**config.mk**
```make
export PLATFORM = asap7
export DESIGN_NAME = cfg_chain_param
export DESIGN_NICKNAME = d
export VERILOG_FILES = /design/src/rtl/cfg_chain_param.sv
export SDC_FILE = /design/constraint.sdc
export NUM_CORES = 1
export LEC_CHECK = 0
export BUFFER_PORTS_ARGS = -buffer_cell BUFx2_ASAP7_75t_R
export CORE_MARGIN = 1
export CORE_UTILIZATION = 46
export CORNER = BC
export CTS_CLUSTER_SIZE = 20
export DETAILED_ROUTE_END_ITERATION = 7
export GPL_TIMING_DRIVEN = 0
export PLACE_DENSITY_LB_ADDON = 0.15
export RECOVER_POWER = 25
export SLEW_MARGIN = 20
export SYNTH_ARGS = -nofsm -noshare
export SYNTH_HDL_FRONTEND = slang
export SYNTH_SLANG_ARGS = --single-unit
```
**constraint.sdc**
```tcl
# times in ps, capacitances in fF
create_clock -name clk -period 260 [get_ports clk]
set_input_delay 26 -clock clk [delete_from_list [all_inputs] [get_ports clk]]
set_output_delay 26 -clock clk [all_outputs]
set_load 5 [all_outputs]
```
**src/rtl/cfg_chain_param.sv**
```systemverilog
// rtl/cfg_chain_param.sv - parametrised configuration shift chain with parity check and shadowed output
module cfg_chain_param #(
    parameter int               NBITS   = 48,
    parameter int               CNT_W   = $clog2(NBITS + 2),
    parameter logic [NBITS-1:0] RST_CFG = {NBITS{1'b0}}
) (
    input  logic             clk,
    input  logic             reset,
    input  logic             prgm_b,
    input  logic             cb_prgm_b,
    input  logic             cb_prgm_b_in,
    input  logic             bit_in,
    output logic             bit_out,
    output logic [NBITS-1:0] cfg_out,
    output logic             cb_prgm_b_out,
    output logic             cfg_err,
    output logic             busy
);

    typedef enum logic [2:0] {
        S_IDLE,
        S_SHIFT,
        S_CHECK,
        S_DONE,
        S_ERR
    } state_t;

    state_t             state_q, state_d;
    logic [CNT_W-1:0]   count_q, count_d;
    logic [NBITS-1:0]   shift_q, shift_d;
    logic [NBITS-1:0]   cfg_q, cfg_d;
    logic               par_q, par_d;
    logic               done_q, done_d;
    logic               err_q, err_d;
    logic               shift_en;

    assign shift_en = !prgm_b && cb_prgm_b && cb_prgm_b_in;

    always_comb begin
        state_d = state_q;
        count_d = count_q;
        shift_d = shift_q;
        cfg_d   = cfg_q;
        par_d   = par_q;
        done_d  = done_q;
        err_d   = err_q;
        case (state_q)
            S_IDLE: begin
                if (shift_en) begin
                    shift_d = {shift_q[NBITS-2:0], bit_in};
                    count_d = CNT_W'(1);
                    err_d   = 1'b0;
                    state_d = S_SHIFT;
                end
            end
            S_SHIFT: begin
                // Abort has priority; a dropped select/handoff only pauses.
                if (prgm_b) begin
                    count_d = '0;
                    state_d = S_IDLE;
                end else if (shift_en) begin
                    if (count_q == CNT_W'(NBITS)) begin
                        par_d   = bit_in;
                        state_d = S_CHECK;
                    end else begin
                        shift_d = {shift_q[NBITS-2:0], bit_in};
                        count_d = count_q + CNT_W'(1);
                    end
                end
            end
            S_CHECK: begin
                if (((^shift_q) ^ par_q) == 1'b0) begin
                    cfg_d   = shift_q;
                    done_d  = 1'b1;
                    state_d = S_DONE;
                end else begin
                    err_d   = 1'b1;
                    state_d = S_ERR;
                end
            end
            S_DONE: begin
                if (prgm_b) begin
                    done_d  = 1'b0;
                    state_d = S_IDLE;
                end
            end
            S_ERR: begin
                if (prgm_b) begin
                    state_d = S_IDLE;
                end
            end
            default: state_d = S_IDLE;
        endcase
    end

    always_ff @(posedge clk) begin
        if (reset) begin
            state_q <= S_IDLE;
            count_q <= '0;
            shift_q <= '0;
            cfg_q   <= RST_CFG;
            par_q   <= 1'b0;
            done_q  <= 1'b0;
            err_q   <= 1'b0;
        end else begin
            state_q <= state_d;
            count_q <= count_d;
            shift_q <= shift_d;
            cfg_q   <= cfg_d;
            par_q   <= par_d;
            done_q  <= done_d;
            err_q   <= err_d;
        end
    end

    assign bit_out       = shift_q[NBITS-1];
    assign cfg_out       = cfg_q;
    assign cb_prgm_b_out = done_q;
    assign cfg_err       = err_q;
    assign busy          = (state_q == S_SHIFT) || (state_q == S_CHECK);

endmodule

```
==> results.json, run 1 <==
{
  "grt_pass1_vias": 4519,
  "layout_common_cells": "DFFHQNx1, INVx1, OA211x2",
  "cts_tree": "built",
  "synthDistinctLibCells": 26,
  "drt_iter0_drc": 153,
  "dp_hpwl_um": 935,
  "n_antenna_cell": 0,
  "grt_overflow": 0,
  "cts-htree-levels": 3,
  "layout.nets": 642,
  "cp-end-kind": "flop",
  "cts-root-buf": "BUFx4",
  "numCtsBuffers": 9,
  "slew_violations": 0,
  "min-delay-start": "reset",
  "setup_tns_ps": -0.345,
  "drv_cap": 0,
  "wl_m2_um": 568,
  "critPathKind": "flop to flop",
  "cp_max_fo": 7,
  "synth-seq-cells": 108,
  "crit_path_start_kind": "flop",
  "grt_pass1_wl_um": 2120,
  "synthAdderAreaFrac_pct": 0,
  "skew_ps": 4.71,
  "fin_crit_sh_pct": 100,
  "synth_xor_area_share_pct": 11.6,
  "dieArea_um2": 213,
  "p_clk_share_pct": 9.8,
  "postRouteAntennaNets": 0,
  "p_sw_share_pct": 40.6,
  "io-pin-count": 58,
  "clk-insertion-delay-late_ps": 50,
  "syn_inst": 552,
  "grt.total_usage_pct": 7.61,
  "fmax_mhz": 3840,
  "power_switching_mw": 1.44,
  "cts.clk_slew.worst_paths_ps": 21,
  "status": "finished, violations left",
  "ys_seq_area_share_pct": 43.1,
  "syn-cell-area_um2": 73.0,
  "yosysTopAreaCell": "DFFHQNx1",
  "utilization_pct": 53.5,
  "sequentialPowerShare_pct": 23.6,
  "die_h_um": 14.6,
  "cp_data_arrival_time_ps": 309,
  "remaining_drc_errors": 0,
  "seq_area_um2": 31.5,
  "hold_path.class": "primary input to flop",
  "slew_headroom_pct": 84.3,
  "multi_input_area_um2": 33.8,
  "power_density_nw_per_um2": 42700,
  "peakVddDrop_mv": 18.9,
  "finalSetupViolations": 1,
  "initial_core_util_pct": 46.9,
  "worstMarginPinSlew_ps": 50.3,
  "syn_nets": 558,
  "min_period_ps": 260,
  "first_pass_iters": 4,
  "gp_congestion": 0.536,
  "rsz0062_at_grt": "yes",
  "num_rows": 46,
  "synth-compound-area-share_pct": 24.2,
  "route.m4.wl_um": 92,
  "r2r_slack_ps": -0.3,
  "critPathRequiredTime_ps": 309,
  "area_delta_synth_final_pct": 14.1,
  "fillers": 852,
  "portBuffers": 55,
  "final_common_cell": "DFFHQNx1",
  "die_w_um": 14.6,
  "fin_ws_ps": -0.345,
  "p_leak_nw": 58.5,
  "p_int_mw": 2.11,
  "grt_max_degree": 16,
  "via_per_inst": 6.41,
  "yosysWarnings": 1,
  "m3_length_um": 596,
  "hold_violations": 0,
  "drive_gt1_share_pct": 39.8,
  "violations": "negative setup slack",
  "pre_cts_ws_ps": -10.8,
  "cts_sinks": 108,
  "syn_area_per_cell_um2": 0.132,
  "synthTopCellsByArea": "DFFHQNx1, OA211x2, NAND2x1",
  "wl_per_cell_um": 1.77,
  "r2r_start": "shift_q[18]",
  "drt-total-wl_um": 1290,
  "cp-startpoint": "shift_q[18]",
  "synth_comb_area_leader": "compound AO/OA/AOI/OAI gates",
  "core-area_um2": 156,
  "clk_path_buf_depth": 2,
  "synth-simple-area-share_pct": 10.4,
  "p_comb_share_pct": 66.6,
  "synth.top_cell.area_share_pct": 43.1,
  "via_count": 4679
}
[path summary, 6_finish.rpt]
kind         depth (start not counted)             to
max reg2reg                         10    cfg_out[41]
max                                 10    cfg_out[41]
min reg2reg                          1  cb_prgm_b_out
min                                  3        cfg_err
[cell usage after synthesis]
library cell and number:
BUFx12f 1, INVx1 107, OR5x1 3, OR2x2 3, AND3x1 9, OAI21x1 3, BUFx2 32, AOI21x1 4
XNOR2x2 17, OR3x1 3, OA21x2 1, AOI221x1 1, AND2x2 5, OR4x1 3, AO21x1 54, OA22x2 1
XOR2x1 2, XNOR2x1 27, NAND2x1 55, AOI211x1 2, DFFHQNx1 108, OA211x2 97, BUFx3 5, XOR2x2 4
BUFx6f 1, NOR2x1 4
[logic make-up (layout without fill, tap and decap cells)]
group | after synthesis | after routing
xor+xnor | 50 | 50
simple gates | 85 | 85
flops | 108 | 108
buf+inv | 146 | 232
compound gates | 163 | 163
[registers in the layout, summed over array words and instances, names as in the netlist]
name           cells
cb_prgm_b_out      1
state_q            3
cfg_out           48
count_q            6
par_q              1
shift_q           48
cfg_err            1
[per-layer routing]
metal	global-route usage (%)	vias up	part of all wire, %
M3	14.2	184	46
M5	2.36	0	2.5
M4	2.26	36	7.1
M2	18.4	2534	44
M1	-	1925	-
M6	0	0	0
M7	0	-	0
[layout make-up]
class / count / share of cell area (%)
buffer: 39 / 3.96
clock buffer: 12 / 1.86
clock inverter: 1 / 0.0875
inverter: 107 / 5.62
multi-input combinational: 298 / 40.6
sequential: 108 / 37.8
tap: 92 / 3.22
timing repair buffer: 73 / 6.88
[timing repair]
item / 4_1_cts / 5_1_grt
cloned: 0 / 1
resized for setup: 1 / 7
setup buffers: 11 / 4
hold buffers: 2 / 0
setup endpoints to repair: 48 / 50
pin swaps: 6 / 1
endpoints found under the hold margin: 7 / 0
[power by group through the flow]
stage	Clock, mW	Combinational (mW)	Sequential (mW)
3_5_place_dp	0	2.03	0.869
4_1_cts	0.352	2.24	0.840
2_1_floorplan	0	1.78	0.863
5_1_grt	0.368	2.43	0.842
6_report	0.348	2.37	0.839
3_3_place_gp	0	2.02	0.869
[critical path, cell delays in order (launching register included)]
cell and delay (ps):
DFFHQNx1 50, XNOR2x1 21, XNOR2x2 28, XNOR2x1 17, XNOR2x1 18, XNOR2x1 18, XNOR2x1 27, BUFx6f 23
BUFx6f 16, AO21x1 15, OA211x2 25
[through the flow]
step	power, mW	hold WS (ps)	std cells	cell area, um^2
4_1_cts	3.43	0.741	725	82.6
2_1_floorplan	2.65	37.1	552	73.0
5_1_grt	3.64	0.908	730	83.3
3_3_place_gp	2.89	40.7	699	79.7
6_report	3.55	2.11	730	83.3
3_5_place_dp	2.90	41.4	699	79.7
No activity file was read; power rests on OpenSTA's default activity.
==> run 2, diff against run 1 <==
Settings changed: CELL_PAD_IN_SITES_DETAIL_PLACEMENT set to 0, CELL_PAD_IN_SITES_GLOBAL_PLACEMENT set to 1.
==> results.json, run 2 (synthesized netlist as in run 1, its figures left out) <==
{
  "skew_ps": 3.85,
  "seq_area_um2": 31.5,
  "min_period_ps": 258,
  "p_leak_nw": 58.1,
  "num_rows": 46,
  "fillers": 847,
  "grt_overflow": 0,
  "io-pin-count": 58,
  "n_antenna_cell": 0,
  "critPathKind": "flop to flop",
  "drt-total-wl_um": 1290,
  "finalSetupViolations": 0,
  "layout_common_cells": "DFFHQNx1, INVx1, OA211x2",
  "cts_sinks": 108,
  "die_h_um": 14.6,
  "drive_gt1_share_pct": 40.2,
  "rsz0062_at_grt": "yes",
  "max_stage_delay_ps": 50,
  "postRouteAntennaNets": 0,
  "grt_pass1_wl_um": 2110,
  "fmax_mhz": 3880,
  "multi_input_area_um2": 33.7,
  "remaining_drc_errors": 0,
  "drv_cap": 0,
  "path_buf_inv": 2,
  "numCtsBuffers": 9,
  "fin_ws_ps": 1.95,
  "cp-end-kind": "flop",
  "drt_iter0_drc": 174,
  "fin_crit_sh_pct": 99.3,
  "clk-insertion-delay-late_ps": 50,
  "slew_headroom_pct": 84.8,
  "grt.total_usage_pct": 7.57,
  "cpMaxStageDelayCell": "DFFHQNx1",
  "hold_path.class": "primary input to flop",
  "via_count": 4719,
  "crit_family": "XOR/XNOR gates",
  "design_area_um2": 83.3,
  "cts.clk_slew.worst_paths_ps": 23,
  "cp_common_cell": "XNOR2x1",
  "wl_per_cell_um": 1.75,
  "gp_congestion": 0.529,
  "portBuffers": 55,
  "layout.nets": 643,
  "slew_violations": 0,
  "final_common_cell": "DFFHQNx1",
  "cp_data_arrival_time_ps": 306,
  "pre_cts_ws_ps": -6.46,
  "first_pass_iters": 4,
  "worstMarginPinSlew_ps": 48.5,
  "power.total_mw": 3.45,
  "clk_path_buf_depth": 2,
  "cts-htree-levels": 3,
  "die_w_um": 14.6,
  "grt_max_degree": 17,
  "cts_tree": "built",
  "place_area_um2": 79.7,
  "crit_path_start_kind": "flop",
  "dp_hpwl_um": 932,
  "area_delta_synth_final_pct": 14.0,
  "critPathRequiredTime_ps": 308,
  "core-area_um2": 156,
  "hold_violations": 0,
  "cts-root-buf": "BUFx4",
  "via_per_inst": 6.43,
  "peakVddDrop_mv": 14.8,
  "status": "finished, final reports clean",
  "power_density_nw_per_um2": 41500,
  "cp_max_fo": 7,
  "initial_core_util_pct": 46.9,
  "dieArea_um2": 213,
  "grt_pass1_vias": 4466,
  "cp_cell_sequence": "XNOR2x1, XNOR2x2, XNOR2x1, XNOR2x1, XNOR2x1, XNOR2x1, BUFx6f, BUFx6f, AO21x1, OA211x2"
}
==> run 2: cell types whose count changed in the layout (fill, tap and decap cells not counted) <==
cell,before,now
BUFx24,1,0
INVx3,1,3
OR2x2,2,3
BUFx2,90,93
OR2x6,1,0
BUFx12,0,2
BUFx3,16,17
BUFx6f,6,3
==> run 2: final timing paths <==
path	startpoint	endpoint	slack [ps]	depth (start not counted)
max	shift_q[34]	cfg_out[1]	2	10
max reg2reg	shift_q[34]	cfg_out[1]	2	10
min	prgm_b	state_q[0]	6	4
min reg2reg	cb_prgm_b_out	cb_prgm_b_out	42	1
==> run 2: worst reg2reg max path, delay by kind of cell (launching register included) <==
kind / cells / stage delay (ps)
flip-flops: 1 / 50
AO/OA/AOI/OAI: 2 / 41
buffers and inverters: 2 / 38
XOR/XNOR: 6 / 129
==> run 2: cell type report <==
class | count | share of cell area (%)
plain buffers | 39 | 3.85
clock buffers | 13 | 1.84
clock inverters | 3 | 0.263
inverters | 107 | 5.62
multi-input cells | 298 | 40.5
flip-flops and latches | 108 | 37.8
well taps | 92 | 3.22
repair buffers | 74 | 6.88
==> run 2: where the power goes <==
part	switching, mW	internal, mW
clock network	0.208	0.151
registers	0.0564	0.783
logic	1.16	1.09
total	1.43	2.03
==> run 2: per-stage QoR <==
stage,hold WS [ps],setup TNS [ps],cells,utilization [%]
floorplan,37.1,0,552,-
global placement,41.5,-298,699,51.2
detailed placement,41.2,-250,699,51.2
CTS,4.20,0,723,52.8
global route,4.84,-82.1,734,53.5
finish,6.01,0,734,53.5
==> run 2: metal layers <==
| layer | routed length (um) | vias to the layer above | track usage [%] |
|---|---|---|---|
| M1 | - | 1934 | - |
| M4 | 76 | 38 | 2.24 |
| M5 | 32 | 0 | 2.55 |
| M3 | 599 | 163 | 14.3 |
| M7 | 0 | - | 0 |
| M6 | 0 | 0 | 0 |
| M2 | 580 | 2584 | 17.9 |
==> run 2: timing repair <==
action                     CTS  global route
cloned                       0             1
setup buffers                4            10
pin swaps                    0             6
resized for setup            1             3
hold endpoints to repair     7             0
setup endpoints to repair   47            49
hold buffers                 4             0
==> run 3, diff against run 2 <==
Settings changed: BUFFER_PORTS_ARGS -buffer_cell BUFx2_ASAP7_75t_R to unset, DONT_BUFFER_PORTS set to 1, SKIP_LAST_GASP set to 1.
==> results.json, run 3 (synthesized netlist as in run 1, its figures left out) <==
{
  "hold_path.class": "primary input to flop",
  "cts-root-buf": "BUFx4",
  "portBuffers": 0,
  "slew_violations": 0,
  "cp-startpoint": "shift_q[31]",
  "initial_core_util_pct": 46.9,
  "finalSetupViolations": 0,
  "grt_overflow": 0,
  "numCtsBuffers": 9,
  "drv_cap": 0,
  "slew_headroom_pct": 85.3,
  "num_rows": 46,
  "grt_pass1_wl_um": 2070,
  "fin_ws_ps": 1.77,
  "crit_path_start_kind": "flop",
  "gp_congestion": 0.530,
  "r2r_slack_ps": 2,
  "power_density_nw_per_um2": 43100,
  "pre_cts_ws_ps": -6.54,
  "fin_crit_sh_pct": 99.3,
  "min-delay-start": "reset",
  "clk-insertion-delay-late_ps": 50,
  "via_count": 4515,
  "cts_tree": "built",
  "io-pin-count": 58,
  "grt_max_degree": 16,
  "clk_path_buf_depth": 2,
  "hold_violations": 0,
  "postRouteAntennaNets": 0,
  "first_pass_iters": 4,
  "rsz0062_at_grt": "yes",
  "fmax_mhz": 3870,
  "dieArea_um2": 213,
  "dp_cells": 644,
  "remaining_drc_errors": 0,
  "fillers": 836,
  "drive_gt1_share_pct": 34.9,
  "die_w_um": 14.6,
  "final_common_cell": "INVx1",
  "cts.clk_slew.worst_paths_ps": 22,
  "cts-htree-levels": 3,
  "design_area_um2": 79.4,
  "place_area_um2": 75.7,
  "reg2reg_to": "cfg_out[41]",
  "peakVddDrop_mv": 17.6,
  "n_antenna_cell": 0,
  "reg2reg_depth": 10,
  "area_delta_synth_final_pct": 8.79,
  "final_cells": 679,
  "critPathKind": "flop to flop",
  "drt-total-wl_um": 1290,
  "via_per_inst": 6.65,
  "status": "finished, final reports clean",
  "grt_pass1_vias": 4180,
  "min_period_ps": 258,
  "drt_iter0_drc": 93,
  "critPathRequiredTime_ps": 309,
  "r2r_start": "shift_q[31]",
  "dp_hpwl_um": 929,
  "cp_data_arrival_time_ps": 307,
  "cts_sinks": 108,
  "layout.nets": 588,
  "skew_ps": 3.46,
  "die_h_um": 14.6,
  "endpoint": "cfg_out[41]",
  "layout_common_cells": "INVx1, DFFHQNx1, OA211x2",
  "p_leak_nw": 55.0,
  "worstMarginPinSlew_ps": 47.0,
  "cp-end-kind": "flop",
  "wl_per_cell_um": 1.90,
  "whs_ps": 2.37,
  "grt.total_usage_pct": 7.59,
  "core-area_um2": 156,
  "utilization_pct": 51.0,
  "cp_max_fo": 8
}
==> run 3: changes by cell type in the layout (fill, tap and decap cells not counted), sizes merged <==
cell / before / now
INV: 110 / 107
BUF: 126 / 74
==> run 3: how the worst min path moves through the flow <==
stage	cells past startpoint	end
6_report	3	state_q[2]
5_1_grt	3	cfg_err
4_1_cts	3	state_q[2]
3_5_place_dp	1	par_q
3_3_place_gp	1	par_q
2_1_floorplan	1	par_q
==> run 3: layer usage <==
metal  vias to the layer above  wire [um]  track usage [%]
M7                           -          0                0
M6                           0          0                0
M5                           0         40             2.49
M4                          36         93             2.54
M3                         177        595             14.3
M2                        2483        562             17.9
M1                        1819          -                -
==> run 3: repair_timing <==
item                                   4_1_cts  5_1_grt
pin swaps                                    2        4
setup buffers                                1       13
cloned                                       0        1
endpoints found under the hold margin        8        0
hold buffers                                 4        0
setup endpoints to repair                   47       49
gates resized for setup                      1        7
==> run 3: per-stage QoR <==
step	TNS, ps	power [mW]
detailed placement	-275	2.87
CTS	0	3.33
finish	0	3.43
floorplan	0	2.65
global route	-113	3.53
global placement	-297	2.87
==> run 3: cell type report <==
type | instances | area, um^2 | area share (%)
multi-input cells | 298 | 33.7 | 42.5
flip-flops and latches | 108 | 31.5 | 39.7
inverters | 107 | 4.68 | 5.89
plain buffers | 39 | 3.27 | 4.11
well taps | 92 | 2.68 | 3.38
clock buffers | 16 | 1.84 | 2.31
repair buffers | 19 | 1.72 | 2.17
==> run 3: worst max-delay path, cell delays in order (launching register included) <==
cell and delay (ps):
DFFHQNx1 49, XNOR2x1 21, XNOR2x2 28, XNOR2x1 17
XNOR2x1 19, XNOR2x1 18, XNOR2x1 26, BUFx6f 22
BUFx6f 15, AO21x1 14, OA211x2 25
==> run 3: where the power goes <==
group | internal (mW) | switching, mW | leakage, nW
Combinational | 1.06 | 1.15 | 35.8
Sequential | 0.784 | 0.0560 | 17.8
Clock | 0.168 | 0.201 | 1.45
